File: config.mk
export PLATFORM = asap7
export DESIGN_NAME = header_extractor
export DESIGN_NICKNAME = d
export VERILOG_FILES = /design/src/rtl/header_extractor_pkg.sv /design/src/rtl/header_extractor_capture.sv /design/src/rtl/header_extractor.sv
export SDC_FILE = /design/constraint.sdc
export NUM_CORES = 1
export LEC_CHECK = 0
export ABC_AREA = 1
export BUFFER_PORTS_ARGS = -buffer_cell BUFx2_ASAP7_75t_R
export CELL_PAD_IN_SITES_DETAIL_PLACEMENT = 0
export CELL_PAD_IN_SITES_GLOBAL_PLACEMENT = 1
export CORE_UTILIZATION = 27
export CORNER = TC
export CTS_CLUSTER_SIZE = 14
export DETAILED_ROUTE_END_ITERATION = 10
export GPL_ROUTABILITY_DRIVEN = 0
export GPL_TIMING_DRIVEN = 0
export PLACE_DENSITY = 0.56
export SLEW_MARGIN = 10
export SYNTH_ARGS = -nofsm -noshare
export SYNTH_HDL_FRONTEND = slang
export SYNTH_SLANG_ARGS = --single-unit
File: constraint.sdc
# times in ps, capacitances in fF
create_clock -name clk -period 1265 [get_ports clk]
set_input_delay 253 -clock clk [delete_from_list [all_inputs] [get_ports clk]]
set_output_delay 253 -clock clk [all_outputs]
set_load 1 [all_outputs]
File: src/rtl/header_extractor_pkg.sv
// Shared constants and types for the Ethernet/IPv4 5-tuple extractor.
// Byte offsets are absolute positions from the first byte of the Ethernet frame.
package header_extractor_pkg;

    localparam logic [7:0] OFF_ETYPE  = 8'd12;
    localparam logic [7:0] OFF_VIHL   = 8'd14;
    localparam logic [7:0] OFF_FRAG   = 8'd20;
    localparam logic [7:0] OFF_PROTO  = 8'd23;
    localparam logic [7:0] OFF_SA     = 8'd26;
    localparam logic [7:0] OFF_DA     = 8'd30;
    localparam logic [7:0] OFF_DA_END = 8'd33;

    localparam logic [15:0] ETYPE_IPV4 = 16'h0800;
    localparam logic [7:0]  PROTO_TCP  = 8'h06;
    localparam logic [7:0]  PROTO_UDP  = 8'h11;

    localparam logic ST_PARSE = 1'b0;
    localparam logic ST_DRAIN = 1'b1;

    // Byte i of fields_t (bits [8i+:8]) is enabled by bit i of field_en_t.
    typedef struct packed {
        logic [15:0] etype;
        logic [7:0]  vihl;
        logic [15:0] frag;
        logic [7:0]  proto;
        logic [31:0] sa;
        logic [31:0] da;
        logic [31:0] ports;
    } fields_t;

    typedef struct packed {
        logic [1:0] etype;
        logic       vihl;
        logic [1:0] frag;
        logic       proto;
        logic [3:0] sa;
        logic [3:0] da;
        logic [3:0] ports;
    } field_en_t;

    function automatic logic [7:0] l4_offset(input logic [3:0] ihl);
        return 8'd14 + {2'b00, ihl, 2'b00};
    endfunction

    function automatic fields_t merge_fields(input fields_t q, input fields_t b, input field_en_t en);
        fields_t m;
        m = q;
        for (int i = 0; i < 18; i++) begin
            if (en[i]) m[8*i +: 8] = b[8*i +: 8];
        end
        return m;
    endfunction

endpackage

File: src/rtl/header_extractor_capture.sv
// Maps the 8 byte lanes of one beat onto the header fields they cover.
// Produces per-field byte enables and the lane data placed at the field's byte position.
module hdr_byte_capture
    import header_extractor_pkg::*;
(
    input  logic [63:0] tdata,
    input  logic [7:0]  base,
    input  logic [7:0]  l4_off,
    output fields_t     cap_data,
    output field_en_t   cap_en
);

    always_comb begin
        cap_data = '0;
        cap_en   = '0;
        for (int k = 0; k < 8; k++) begin
            if (base + 8'(k) == OFF_VIHL) begin
                cap_en.vihl   = 1'b1;
                cap_data.vihl = tdata[63-8*k -: 8];
            end
            if (base + 8'(k) == OFF_PROTO) begin
                cap_en.proto   = 1'b1;
                cap_data.proto = tdata[63-8*k -: 8];
            end
            for (int j = 0; j < 2; j++) begin
                if (base + 8'(k) == OFF_ETYPE + 8'(j)) begin
                    cap_en.etype[1-j]          = 1'b1;
                    cap_data.etype[15-8*j -: 8] = tdata[63-8*k -: 8];
                end
                if (base + 8'(k) == OFF_FRAG + 8'(j)) begin
                    cap_en.frag[1-j]          = 1'b1;
                    cap_data.frag[15-8*j -: 8] = tdata[63-8*k -: 8];
                end
            end
            // Ports sit at an IHL-dependent offset supplied by the top.
            for (int j = 0; j < 4; j++) begin
                if (base + 8'(k) == OFF_SA + 8'(j)) begin
                    cap_en.sa[3-j]          = 1'b1;
                    cap_data.sa[31-8*j -: 8] = tdata[63-8*k -: 8];
                end
                if (base + 8'(k) == OFF_DA + 8'(j)) begin
                    cap_en.da[3-j]          = 1'b1;
                    cap_data.da[31-8*j -: 8] = tdata[63-8*k -: 8];
                end
                if (base + 8'(k) == l4_off + 8'(j)) begin
                    cap_en.ports[3-j]          = 1'b1;
                    cap_data.ports[31-8*j -: 8] = tdata[63-8*k -: 8];
                end
            end
        end
    end

endmodule

File: src/rtl/header_extractor.sv
// Parses Ethernet/IPv4 frames from an AXI4-Stream and emits one 5-tuple per accepted frame
// through a one-entry output register, counting emitted headers and dropped frames.
module header_extractor
    import header_extractor_pkg::*;
#(
    parameter int DATA_WIDTH = 64,
    parameter int HDR_WIDTH  = 104,
    parameter int CNT_WIDTH  = 32
) (
    input  logic                  clk,
    input  logic                  rst,
    input  logic [DATA_WIDTH-1:0] s_axis_tdata,
    input  logic                  s_axis_tvalid,
    input  logic                  s_axis_tlast,
    output logic                  s_axis_tready,
    output logic [HDR_WIDTH-1:0]  hdr,
    output logic                  hdr_valid,
    input  logic                  hdr_ready,
    output logic [CNT_WIDTH-1:0]  pkt_cnt,
    output logic [CNT_WIDTH-1:0]  drop_cnt
);

    logic                 state_q, state_d;
    logic [3:0]           beat_idx_q, beat_idx_d;
    fields_t              fld_q, fld_d, fld_m, cap_data;
    field_en_t            cap_en;
    logic [HDR_WIDTH-1:0] hdr_q, hdr_d;
    logic                 hdr_valid_q, hdr_valid_d;
    logic [CNT_WIDTH-1:0] pkt_cnt_q, pkt_cnt_d, drop_cnt_q, drop_cnt_d;

    logic       accept, parse_beat, qual_ok, bad_qual, want_ports, tuple_done, load, drop;
    logic [7:0] base, last_byte, l4_off;

    assign base   = {1'b0, beat_idx_q, 3'b000};
    assign l4_off = l4_offset(fld_m.vihl[3:0]);

    hdr_byte_capture u_capture (
        .tdata    (s_axis_tdata),
        .base     (base),
        .l4_off   (l4_off),
        .cap_data (cap_data),
        .cap_en   (cap_en)
    );

    // A full output entry that is not being consumed this cycle stalls the input.
    assign s_axis_tready = !(hdr_valid_q && !hdr_ready);

    always_comb begin
        accept     = s_axis_tvalid && s_axis_tready;
        parse_beat = accept && (state_q == ST_PARSE);
        fld_m      = merge_fields(fld_q, cap_data, cap_en);
        last_byte  = base + 8'd7;
        qual_ok    = (fld_m.etype == ETYPE_IPV4) && (fld_m.vihl[7:4] == 4'd4) && (fld_m.vihl[3:0] >= 4'd5);
        // All qualification bytes (12..14) arrive together in beat 1.
        bad_qual   = (beat_idx_q == 4'd1) && !qual_ok;
        want_ports = ((fld_m.proto == PROTO_TCP) || (fld_m.proto == PROTO_UDP)) && (fld_m.frag[12:0] == 13'd0);
        tuple_done = want_ports ? (last_byte >= l4_off + 8'd3) : (last_byte >= OFF_DA_END);
        load       = parse_beat && !bad_qual && tuple_done;
        drop       = parse_beat && (bad_qual || (s_axis_tlast && !tuple_done));

        state_d = state_q;
        if (parse_beat && (bad_qual || load) && !s_axis_tlast) state_d = ST_DRAIN;
        else if (accept && (state_q == ST_DRAIN) && s_axis_tlast) state_d = ST_PARSE;

        beat_idx_d = beat_idx_q;
        if (accept) begin
            if (s_axis_tlast)            beat_idx_d = 4'd0;
            else if (beat_idx_q != 4'hf) beat_idx_d = beat_idx_q + 4'd1;
        end

        fld_d       = parse_beat ? fld_m : fld_q;
        hdr_d       = load ? {fld_m.proto, fld_m.sa, fld_m.da, (want_ports ? fld_m.ports : 32'd0)} : hdr_q;
        hdr_valid_d = load || (hdr_valid_q && !hdr_ready);
        pkt_cnt_d   = load ? pkt_cnt_q + CNT_WIDTH'(1) : pkt_cnt_q;
        drop_cnt_d  = drop ? drop_cnt_q + CNT_WIDTH'(1) : drop_cnt_q;
    end

    always_ff @(posedge clk or negedge rst) begin
        if (!rst) begin
            state_q     <= ST_PARSE;
            beat_idx_q  <= 4'd0;
            fld_q       <= '0;
            hdr_q       <= '0;
            hdr_valid_q <= 1'b0;
            pkt_cnt_q   <= '0;
            drop_cnt_q  <= '0;
        end else begin
            state_q     <= state_d;
            beat_idx_q  <= beat_idx_d;
            fld_q       <= fld_d;
            hdr_q       <= hdr_d;
            hdr_valid_q <= hdr_valid_d;
            pkt_cnt_q   <= pkt_cnt_d;
            drop_cnt_q  <= drop_cnt_d;
        end
    end

    assign hdr       = hdr_q;
    assign hdr_valid = hdr_valid_q;
    assign pkt_cnt   = pkt_cnt_q;
    assign drop_cnt  = drop_cnt_q;

endmodule

# Word level (Yosys, flattened, before mapping)
# Cells that the tools add are included.
# op_classes
add_sub_neg	14
n_lt_le_gt_ge	3
eq_ne	137
mux	286
bitwise_logic	1
reduce_logical	29
# ops
op	count
8-bit 2-to-1 mux	141
8-bit by 5-bit equality test with 1-bit output (second input constant)	64
8-bit by 4-bit equality test with 1-bit output (second input constant)	21
8-bit equality test	21
1-bit 2-to-1 mux	134
8-bit by 6-bit equality test with 1-bit output (second input constant)	14
32-bit by 1-bit adder with 32-bit output (second input constant)	2
8-bit by 7-bit equality test with 1-bit output	7
5-bit 2-to-1 mux	8
7-bit by 2-bit adder with 8-bit output (second input constant)	4
7-bit by 3-bit adder with 8-bit output (second input constant)	4
32-bit 2-to-1 mux	1
7-bit by 8-bit equality test with 1-bit output	3
7-bit by 1-bit adder with 8-bit output (second input constant)	2
16-bit by 12-bit equality test with 1-bit output (second input constant)	1
1-bit logical AND	15
13-bit logical NOT	1
4-bit by 3-bit equality test with 1-bit output (second input constant)	2
8-bit by 3-bit equality test with 1-bit output (second input constant)	1
8-bit by 6-bit greater-or-equal comparator with 1-bit output (second input constant)	1
8-bit greater-or-equal comparator	1
4-bit 2-to-1 mux	2
4-bit by 6-bit adder with 7-bit output (first input constant)	1
7-bit equality test	1
9 further kinds	18
# totals
ff_bits	315
inputBits	69
output_inout_bits	170
wordCells	483

# Longest topological paths before layout
# Gate-level depths: netlist (run 1).
# logic_depth
depth_word	23
depth_mapped	19
depth_no_buf	15

# Modules after synthesis
# A second synthesis (run 1) with hierarchy kept.
# unflattened
cells_unflattened	3823
area_unflattened_um2	452.374
# modules_own_cells
mod	instances	cells_each	area_each_um2	seq_area_each_um2
header_extractor	1	1885	257.264	119.410
hdr_byte_capture	1	1938	195.110	0.000

# Worst setup path before layout (run 1)
# Ideal clock, no wire load.
# synth_timing
path_type	input port to flip-flop
startpoint	input s_axis_tdata[10]
endpoint	register fld_q[22] (netlist name)
setup_ps	25.5
arrival_ps	551.8
required_time_ps	1239.5
setup_slack_ps	687.7
stages	13
path_buffers	1
path_cell_list	INVx1 NAND3x1 NAND2x1 XOR2x2 NOR2x1 NOR2x1 NAND2x1 NOR2x2 NAND2x2 BUFx2 NAND3x1 OAI21x1 AOI21x1
# synth_via
elab_chain_cells	15
word_cells_on_any_way	30
classes_between	2 x add/sub; 8 x eq/ne; 20 x mux
# synth_rtl
element	line	text
start: declaration	header_extractor.sv:12	input logic [DATA_WIDTH-1:0] s_axis_tdata,
8-bit 2-to-1 mux * (2 in series)	header_extractor_capture.sv:17	if (base + 8'(k) == OFF_VIHL) begin
8-bit 2-to-1 mux *	header_extractor_pkg.sv:49	if (en[i]) m[8*i +: 8] = b[8*i +: 8];
4-bit by 6-bit adder with 7-bit output *	header_extractor_pkg.sv:42	return 8'd14 + {2'b00, ihl, 2'b00};
7-bit by 1-bit adder with 8-bit output *	header_extractor_capture.sv:45	if (base + 8'(k) == l4_off + 8'(j)) begin
7-bit by 8-bit equality test with 1-bit output	header_extractor_capture.sv:45	
8-bit 2-to-1 mux or 1-bit 2-to-1 mux (tied branches) (8 in series)	header_extractor_capture.sv:45	
8-bit 2-to-1 mux *	header_extractor_pkg.sv:49	
end signal: assignment	header_extractor.sv:90	fld_q <= fld_d;
end: declaration	header_extractor.sv:25	fields_t fld_q, fld_d, fld_m, cap_data;
# Mark *: on every way between the ends. The rest lies on a longest branch, timed or not.
# A chain may end at the register's enable or synchronous reset.

# Worst setup path in the final report (run 1)
# layout_timing
startpoint	input hdr_ready
endpoint	output s_axis_tready
# layout_via
elab_chain_cells	3
# layout_rtl
element	line	text
start: declaration	header_extractor.sv:18	input logic hdr_ready,
1-bit logical NOT	header_extractor.sv:46	assign s_axis_tready = !(hdr_valid_q && !hdr_ready);
1-bit logical AND	header_extractor.sv:46	
1-bit logical NOT	header_extractor.sv:46	
end: declaration	header_extractor.sv:15	output logic s_axis_tready,
# Every way passes these cells.

==> flow_metrics.tcl, run 1 <==
set metrics [dict create \
    clock.fmax_mhz 1680 \
    status "complete, no violations" \
    die_x_um 34.0 \
    synth_top_cells_by_area "DFFASRHQNx1 43%, AO21x1 8.8%, OAI21x1 8.2%" \
    seq_area_frac_synth_pct 43.3 \
    synth_common_cells "315 x DFFASRHQNx1, 276 x AO21x1, 245 x INVx1, 242 x NOR2x1, 200 x NAND2x1" \
    rsz0062_at_grt "false" \
    drt_pass1_iterations 7 \
    drc 0 \
    max-cap-violations 0 \
    finalHoldViolCount 0 \
    portBuffers 238 \
    critPathKind "input pin to primary output" \
    maxSlewViolCount 0 \
    cts_buffers 26 \
    grt_pass1_vias 18563 \
    wl_m2_um 3340 \
    peakVddDrop_v 0.00156 \
    vias_per_cell 7.03 \
    yosys.area.top_type_share_pct 43.3 \
    ios 239 \
    holdBufCountCts 0 \
    cts_resized 0 \
    drive_above_1_share_pct 21.9 \
    min_path_cells 1 \
    fin_nets 2657 \
    track_usage_pct 8.27 \
    dr_wl_m4_um 601 \
    yosysWarningCount 1 \
    post-dp-hpwl_um 6160 \
    start_kind "input pin" \
    ctsRootBufferMaster "BUFx8" \
    reg2reg_depth 17 \
    synth-seq-cells 315 \
    synth-main-ff-cell "DFFASRHQNx1" \
    crit_required_ps 1012 \
    pwr_density_cell_nw_per_um2 4380 \
    synth_area_um2 276 \
    relSlewSlack_pct 25.9 \
    drt_iter0_markers 301 \
    cts_setup_buffers 0 \
    async_reset_ff_share_pct 100 \
    finalPower_w 0.00143 \
    syn2layout_area_growth_pct 18.2 \
    diodes 0 \
    finalClockSkew_ps 11.9 \
    hp-class "register to register" \
    clock_path_buffers 3 \
    ff2ff_setup_slack_ps 696 \
    ant_nets 0 \
    tightest_slew_ps 237 \
    setup_violations 0 \
    cts_tree "done" \
    wl_per_cell_um 2.81 \
    yosysUniqueCellTypes 33 \
    endpoint_kind "primary output" \
    synth_most_common_cell "DFFASRHQNx1" \
    clock-sinks 315 \
    start_util_pct 27.1 \
    avgSynthCellArea_um2 0.138 \
    die_height_um 34.0 \
    overflow 0 \
    syn_inst 2004 \
    fin_crit_sh_pct 47.0 \
    setup_tns_ps 0 \
    clk_latency_ps 101 \
    crit_arrival_ps 341 \
    cp_max_fo 5 \
    grt_max_degree 77 \
    placeableCoreArea_um2 1020 \
    die_area_um2 1150 \
    wl_um 8110 \
    cellLeakagePower_nw 233 \
    grt_pass1_wl_um 11800 \
    period_minus_slack_ps 594 \
    vias 20275 \
    clkTransAtPathRegs_ps 13 \
    h-tree-depth 1 \
    row_count 118 \
    route.m3.wl_um 3870 \
    yosys.area.top_type "DFFASRHQNx1" \
]
where the power goes:
part / internal, W / total [W] / switching (W) / leakage [nW]
clock: 0.000135 / 0.000251 / 0.000115 / 13.0
combinational: 0.000284 / 0.000749 / 0.000465 / 169
sequential: 0.000373 / 0.000429 / 0.0000562 / 50.2
total: 0.000792 / 0.00143 / 0.000636 / 233
layout make-up:
cell class,count,area [µm²]
Timing Repair Buffer,242,19.2
Fill cell,4962,691
Inverter,248,10.9
Clock inverter,2,0.467
Tap cell,296,8.63
Clock buffer,28,8.05
Multi-Input combinational cell,1315,135
Sequential cell,315,119
Buffer,125,10.1
Tie cell,315,13.8
worst max-delay path: stages:
cell   delay, ps
BUFx2         15
OR2x2         21
BUFx2         26
BUFx2         25
sequential cells by signal, indices dropped and copies added (netlist names):
signal      cells
hdr_valid       1
hdr           104
drop_cnt       32
fld_q         141
pkt_cnt        32
state_q         1
beat_idx_q      4
path summary, 6_finish.rpt:
check | startpoint | end
max | hdr_ready | s_axis_tready
min | pkt_cnt[2] | pkt_cnt[2]
max reg2reg | beat_idx_q[0] | hdr[48]
min reg2reg | pkt_cnt[2] | pkt_cnt[2]
max in group asynchronous | rst | drop_cnt[26]
min in group asynchronous | rst | hdr[28]
cell families (layout without fill, tap and decap cells):
logic type | count (synthesis) | count (layout) | share of synthesized area (%)
and+or+nand+nor | 676 | 676 | 24.0
AOI/OAI and AO/OA | 577 | 577 | 21.5
buffers and inverters | 373 | 645 | 7.64
DFF | 315 | 315 | 43.3
xor gates and xnor gates | 62 | 62 | 3.61
other | 1 | 315 | 0.0159
cell usage in the layout, fill, tap and decap left out, drive strengths merged, types with 17 or more instances in the layout:
cell type / netlist / final
OA21: 43 / 43
OAI22: 17 / 17
NAND3: 75 / 75
AO21: 276 / 276
DFFASRHQN: 315 / 315
XOR2: 62 / 62
AND3: 78 / 78
INV: 248 / 249
AND2: 45 / 45
NOR2: 248 / 248
OAI21: 195 / 195
BUF: 125 / 395
AOI21: 43 / 43
TIEHI: 1 / 315
NAND2: 211 / 211
metrics by stage:
stage	instances	hold WS, ps	worst slack [ps]	util (%)	instance area [µm²]
global placement	2852	57.9	366	31.0	316
detailed placement	2856	58.5	593	31.2	317
global route	2886	59.3	667	32.1	326
floorplan	2318	56.3	688	-	290
finish	2886	58.2	671	32.1	326
CTS	2886	58.2	670	32.1	326
layer usage:
layer	part of all wire, %	up-vias	global-route usage (%)
M1	-	7278	-
M2	41	11842	19.9
M3	48	962	16.5
M4	7.4	193	2.01
M5	3.7	0	1.97
M6	0	0	0
M7	0	-	0
(Power assumes the default switching activity.)
==> run 2: changes to the inputs <==
--- a/config.mk
+++ b/config.mk
@@ -5,7 +5,7 @@
 export SDC_FILE = /design/constraint.sdc
 export NUM_CORES = 1
 export LEC_CHECK = 0
-export ABC_AREA = 1
+export ABC_AREA = 0
 export BUFFER_PORTS_ARGS = -buffer_cell BUFx2_ASAP7_75t_R
 export CELL_PAD_IN_SITES_DETAIL_PLACEMENT = 0
 export CELL_PAD_IN_SITES_GLOBAL_PLACEMENT = 1
==> constraint.sdc (replaced) <==
# times in ps, capacitances in fF
create_clock -name clk -period 559 [get_ports clk]
set_input_delay 111.8 -clock clk [delete_from_list [all_inputs] [get_ports clk]]
set_output_delay 111.8 -clock clk [all_outputs]
set_load 1 [all_outputs]
==> run 2 against run 1 <==
Effect of this change:
- synthesized cell count fell by 21%
- global-route usage fell by 0.44 points
- flip-flop and latch count unchanged
- critical path type is now register to register
- highest routed layer unchanged
==> flow_metrics.tcl, run 2 <==
set metrics [dict create \
    yosysUniqueCellTypes 36 \
    syn2layout_area_growth_pct 20.7 \
    p_sw_share_pct 35.1 \
    finalHoldViolCount 0 \
    die_height_um 31.6 \
    clk_latency_ps 101 \
    wl_m2_um 2780 \
    wl_per_cell_um 2.75 \
    diodes 0 \
    route.m3.wl_um 3120 \
    clock_path_buffers 3 \
    vias 17218 \
    period_minus_slack_ps 505 \
    endpoint_kind "register" \
    grt_pass1_vias 15370 \
    h-tree-depth 1 \
    hp-class "input pin to asynchronous set/reset pin" \
    crit_required_ps 633 \
    final_cell_mix "320 x BUFx2, 315 x DFFASRHQNx1, 315 x TIEHIx1" \
    vias_per_cell 7.08 \
    seq_area_frac_synth_pct 50.4 \
    p_clk_share_pct 18.7 \
    p_sw_w 0.00105 \
    synth-main-ff-cell "DFFASRHQNx1" \
    drt_pass1_iterations 4 \
    clock-sinks 315 \
    pwr_density_cell_nw_per_um2 10500 \
    ios 239 \
    top_register "fld_q" \
    die_x_um 31.6 \
    finalPower_w 0.00301 \
    status "complete, no violations" \
    max-cap-violations 0 \
    dr_wl_m4_um 553 \
    synth_area_um2 237 \
    syn_inst 1580 \
    post-route-util_pct 32.9 \
    synth-seq-cells 315 \
    finalClockSkew_ps 12.9 \
    clkTransAtPathRegs_ps 14 \
    row_count 109 \
    seqPwrFrac_pct 43.0 \
    yosys.area.top_type_share_pct 50.4 \
    setup_violations 0 \
    layout_commonest_cell "BUFx2" \
    cp_max_fo 10 \
    post-dp-hpwl_um 4990 \
    p_int_w 0.00195 \
    die_area_um2 999 \
    synth_most_common_cell "DFFASRHQNx1" \
    synth_common_cells "315 x DFFASRHQNx1, 207 x INVx1, 168 x AO21x1, 127 x NOR2x1, 115 x NAND2x1" \
    placeableCoreArea_um2 869 \
    synth_top_cells_by_area "DFFASRHQNx1 50%, AO21x1 6.2%, NOR2x1 4.7%" \
    cts_setup_buffers 0 \
    cts_resized 0 \
    start_util_pct 27.2 \
    wl_um 6690 \
    yosysWarningCount 1 \
    drive_above_1_share_pct 28.8 \
    overflow 0 \
    ctsRootBufferMaster "BUFx8" \
    grt_pass1_wl_um 9700 \
    fin_crit_sh_pct 90.3 \
    crit_arrival_ps 578 \
    relSlewSlack_pct 30.7 \
    grt_max_degree 91 \
    async_reset_ff_share_pct 100 \
    tightest_slew_ps 222 \
    largest_register_ffs 141 \
    cts_tree "done" \
    cellLeakagePower_nw 207 \
    rsz0062_at_grt "false" \
    peakVddDrop_v 0.00315 \
    drc 0 \
    maxSlewViolCount 0 \
    holdBufCountCts 0 \
    critPathKind "register to register" \
    power_frac_comb_pct 38.4 \
    fin_nets 2227 \
    cts_buffers 26 \
    portBuffers 232 \
    avgSynthCellArea_um2 0.150 \
    reg2reg_depth 12 \
    track_usage_pct 7.83 \
    yosys.area.top_type "DFFASRHQNx1" \
    start_kind "register" \
    clock.fmax_mhz 1980 \
    ant_nets 0 \
    drt_iter0_markers 400 \
]
run 2: cell count changes after synthesis, moves of 57 or more:
cell	change
OA211x2	+90
NAND2x1	-85
NAND3x1	-74
OAI21x1	-188
AO21x1	-108
AND3x1	-57
XOR2x2	-61
NOR2x1	-115
run 2: power groups by stage:
stage	combinational (W)	clock [W]	sequential (W)
after CTS	0.00116	0.000573	0.00129
after floorplan	0.000858	0	0.00127
after detailed placement	0.00116	0	0.00131
after global routing	0.00122	0.000593	0.00131
after global placement	0.00115	0	0.00131
final	0.00115	0.000561	0.00129
run 2: cell families after synthesis:
family                 count (synthesis)  synth area share [%]
AO/OA/AOI/OAI                        457                  21.4
flip-flops                           315                  50.4
buffers and inverters                315                  7.28
XOR/XNOR                              62                  4.26
other                                  1                0.0185
AND/OR/NAND/NOR                      430                  16.5
run 2: critical path, cell delays in order (launching register included):
cell	delay, ps
DFFASRHQNx1	84
NAND2x1	42
BUFx4f	35
OR3x1	37
BUFx3	39
NOR2x1	20
AOI21x1	30
BUFx3	38
BUFx2	42
NAND2x1	16
OA211x2	42
AO21x1	31
OAI22x1	17
run 2: path summary, 6_finish.rpt:
path                                     end     startpoint  slack [ps]
max in group asynchronous          fld_q[79]            rst         359
min in group clk                     state_q   s_axis_tlast          37
worst min-delay path            drop_cnt[31]            rst          12
worst max-delay path                 hdr[12]  beat_idx_q[3]          54
worst max register to register       hdr[12]  beat_idx_q[3]          54
worst min register to register       hdr[24]        hdr[24]          56
run 2: per-stage QoR:
step / TNS, ps / cells / hold WS, ps / instance area, µm² / setup slack (ps)
after floorplan: 0 / 1894 / 55.1 / 250 / 92.9
after global placement: -48896 / 2399 / 56.8 / 275 / -195
after detailed placement: 0 / 2403 / 57.0 / 277 / 26.9
after CTS: 0 / 2432 / 5.82 / 286 / 55.3
after global routing: 0 / 2432 / 4.03 / 286 / 34.6
final: 0 / 2432 / 12.4 / 286 / 54.4
run 2: metal layers:
metal | up-vias | global-route usage, % | part of all wire (%)
M7 | - | 0 | 0
M6 | 0 | 0 | 0
M5 | 0 | 1.71 | 3.5
M4 | 169 | 2.15 | 8.3
M3 | 900 | 15.2 | 47
M2 | 10072 | 19.3 | 42
M1 | 6077 | - | -
run 2: final cells by class:
type | instances | area, µm²
Buffer | 107 | 8.12
Clock buffer | 27 | 8.08
Clock inverter | 2 | 0.467
Fill cell | 4175 | 584
Inverter | 208 | 9.11
Multi-Input combinational cell | 949 | 100
Sequential cell | 315 | 119
Tap cell | 273 | 7.96
Tie cell | 315 | 13.8
Timing Repair Buffer | 236 | 18.8
==> run 3: changes to the inputs <==
--- a/config.mk
+++ b/config.mk
@@ -6,7 +6,7 @@
 export NUM_CORES = 1
 export LEC_CHECK = 0
 export ABC_AREA = 0
-export BUFFER_PORTS_ARGS = -buffer_cell BUFx2_ASAP7_75t_R
+export BUFFER_PORTS_ARGS = -buffer_cell BUFx4_ASAP7_75t_R
 export CELL_PAD_IN_SITES_DETAIL_PLACEMENT = 0
 export CELL_PAD_IN_SITES_GLOBAL_PLACEMENT = 1
 export CORE_UTILIZATION = 27
==> run 3 against run 2 <==
Effect of this change:
- global-route usage about the same
- clock skew fell by 1.3 ps
- maximum frequency rose by 0.46%
- final area grew 2.2%
- flip-flop and latch count unchanged
- largest cell class unchanged
- first-iteration DRC count rose by 1.3%
- sequential share of layout area fell by 0.89 points
- wire length grew 0.27%
==> flow_metrics.tcl, run 3 (same netlist as run 2, synthesis figures left out) <==
set metrics [dict create \
    wl_um 6710 \
    vias 17230 \
    ios 239 \
    rr_endpoint "hdr[12]" \
    post-dp-hpwl_um 5010 \
    grt_pass1_wl_um 9710 \
    instances_no_fill 2430 \
    portBuffers 232 \
    place_area_um2 284 \
    clock.fmax_mhz 1990 \
    postLayoutCellArea_um2 292 \
    setup_slack_ps 56.7 \
    crit_arrival_ps 576 \
    top_register "fld_q" \
    syn2layout_area_growth_pct 23.3 \
    grt_max_degree 89 \
    grt_pass1_vias 15420 \
    ant_nets 0 \
    die_height_um 31.6 \
    drt_iter0_markers 405 \
    ctsRootBufferMaster "BUFx8" \
    dp_worst_setup_slack_ps 29.9 \
    tightest_slew_ps 249 \
    endpoint_kind "register" \
    cellLeakagePower_nw 222 \
    cts_tree "done" \
    worstReg2RegStart "beat_idx_q[3]" \
    h-tree-depth 1 \
    cts_resized 0 \
    cp_max_fo 10 \
    placeableCoreArea_um2 869 \
    drt_pass1_iterations 4 \
    hp-class "input pin to asynchronous set/reset pin" \
    wl_m2_um 2770 \
    largest_register_ffs 141 \
    regArea_um2 119 \
    peakVddDrop_v 0.00405 \
    setup_tns_ps 0 \
    clock-sinks 315 \
    max-cap-violations 0 \
    drive_above_1_share_pct 28.7 \
    die_x_um 31.6 \
    clkTransAtPathRegs_ps 14 \
    status "complete, no violations" \
    critPathKind "register to register" \
    relSlewSlack_pct 22.3 \
    track_usage_pct 7.86 \
    final_cell_mix "315 x DFFASRHQNx1, 315 x TIEHIx1, 231 x BUFx4" \
    fin_nets 2226 \
    clk_latency_ps 99 \
    cts_buffers 26 \
    reg2reg_depth 12 \
    overflow 0 \
    die_area_um2 999 \
    finalClockSkew_ps 11.6 \
    fin_crit_sh_pct 89.9 \
    cts_setup_buffers 0 \
    multi_input_area_um2 100 \
    crit_required_ps 633 \
    vias_per_cell 7.09 \
    clock_path_buffers 3 \
    pwr_density_cell_nw_per_um2 10600 \
    row_count 109 \
    finalHoldViolCount 0 \
    route.m3.wl_um 3160 \
    diodes 0 \
    setup_violations 0 \
    wl_per_cell_um 2.76 \
    rsz0062_at_grt "false" \
    dr_wl_m4_um 572 \
    start_util_pct 27.2 \
    maxSlewViolCount 0 \
    drc 0 \
    placed_cells 2402 \
    n_fill_cell 4151 \
    holdBufCountCts 0 \
    period_minus_slack_ps 502 \
    start_kind "register" \
    ff2ff_setup_slack_ps 57 \
]
## run 3: layout make-up
| class | instances | share of cell area [%] |
|---|---|---|
| multi-input combinational | 949 | 34.3 |
| buffer | 107 | 2.78 |
| clock inverter | 2 | 0.170 |
| clock buffer | 26 | 2.71 |
| timing repair buffer | 235 | 8.61 |
| inverter | 208 | 3.12 |
| tie | 315 | 4.72 |
| sequential | 315 | 40.9 |
| tap | 273 | 2.73 |
## run 3: layer usage
layer	global-route usage, %	vias up	part of all wire, %
M4	1.90	176	8.5
M2	19.5	10020	41
M5	1.71	0	3.2
M3	15.3	963	47
M1	-	6071	-
M6	0	0	0
M7	0	-	0
## run 3: critical path, cell delays in order, from the launching register on
cell and delay [ps]:
DFFASRHQNx1 83, NAND2x1 40, BUFx4f 34, OR3x1 37, BUFx3 39, NOR2x1 20, AOI21x1 28, BUFx3 38
BUFx2 42, NAND2x1 16, OA211x2 42, AO21x1 32, OAI22x1 18
## run 3: through the flow
step	hold slack [ps]	util [%]	power [W]
4_1_cts	9.88	33.6	0.00311
6_report	14.6	33.6	0.00308
3_5_place_dp	57.4	32.6	0.00255
5_1_grt	8.94	33.6	0.00320
2_1_floorplan	55.1	-	0.00213
3_3_place_gp	57.2	32.4	0.00254
## run 3: power breakdown
| group | internal (W) | switching, W | total, W | leakage (nW) |
|---|---|---|---|---|
| Combinational | 0.000656 | 0.000579 | 0.00124 | 152 |
| Clock | 0.000303 | 0.000252 | 0.000556 | 12.9 |
| Sequential | 0.00107 | 0.000222 | 0.00129 | 57.4 |
## run 3: how the worst max path moves through the flow
stage | from | end | slack (ps) | cells after the start
finish | beat_idx_q[3] | hdr[12] | 57 | 12
global route | beat_idx_q[3] | hdr[9] | 39 | 12
CTS | beat_idx_q[3] | hdr[53] | 56 | 10
detailed placement | s_axis_tdata[7] | hdr[53] | 30 | 10
global placement | s_axis_tdata[7] | hdr[51] | 29 | 10
floorplan | s_axis_tdata[7] | drop_cnt[29] | 93 | 11
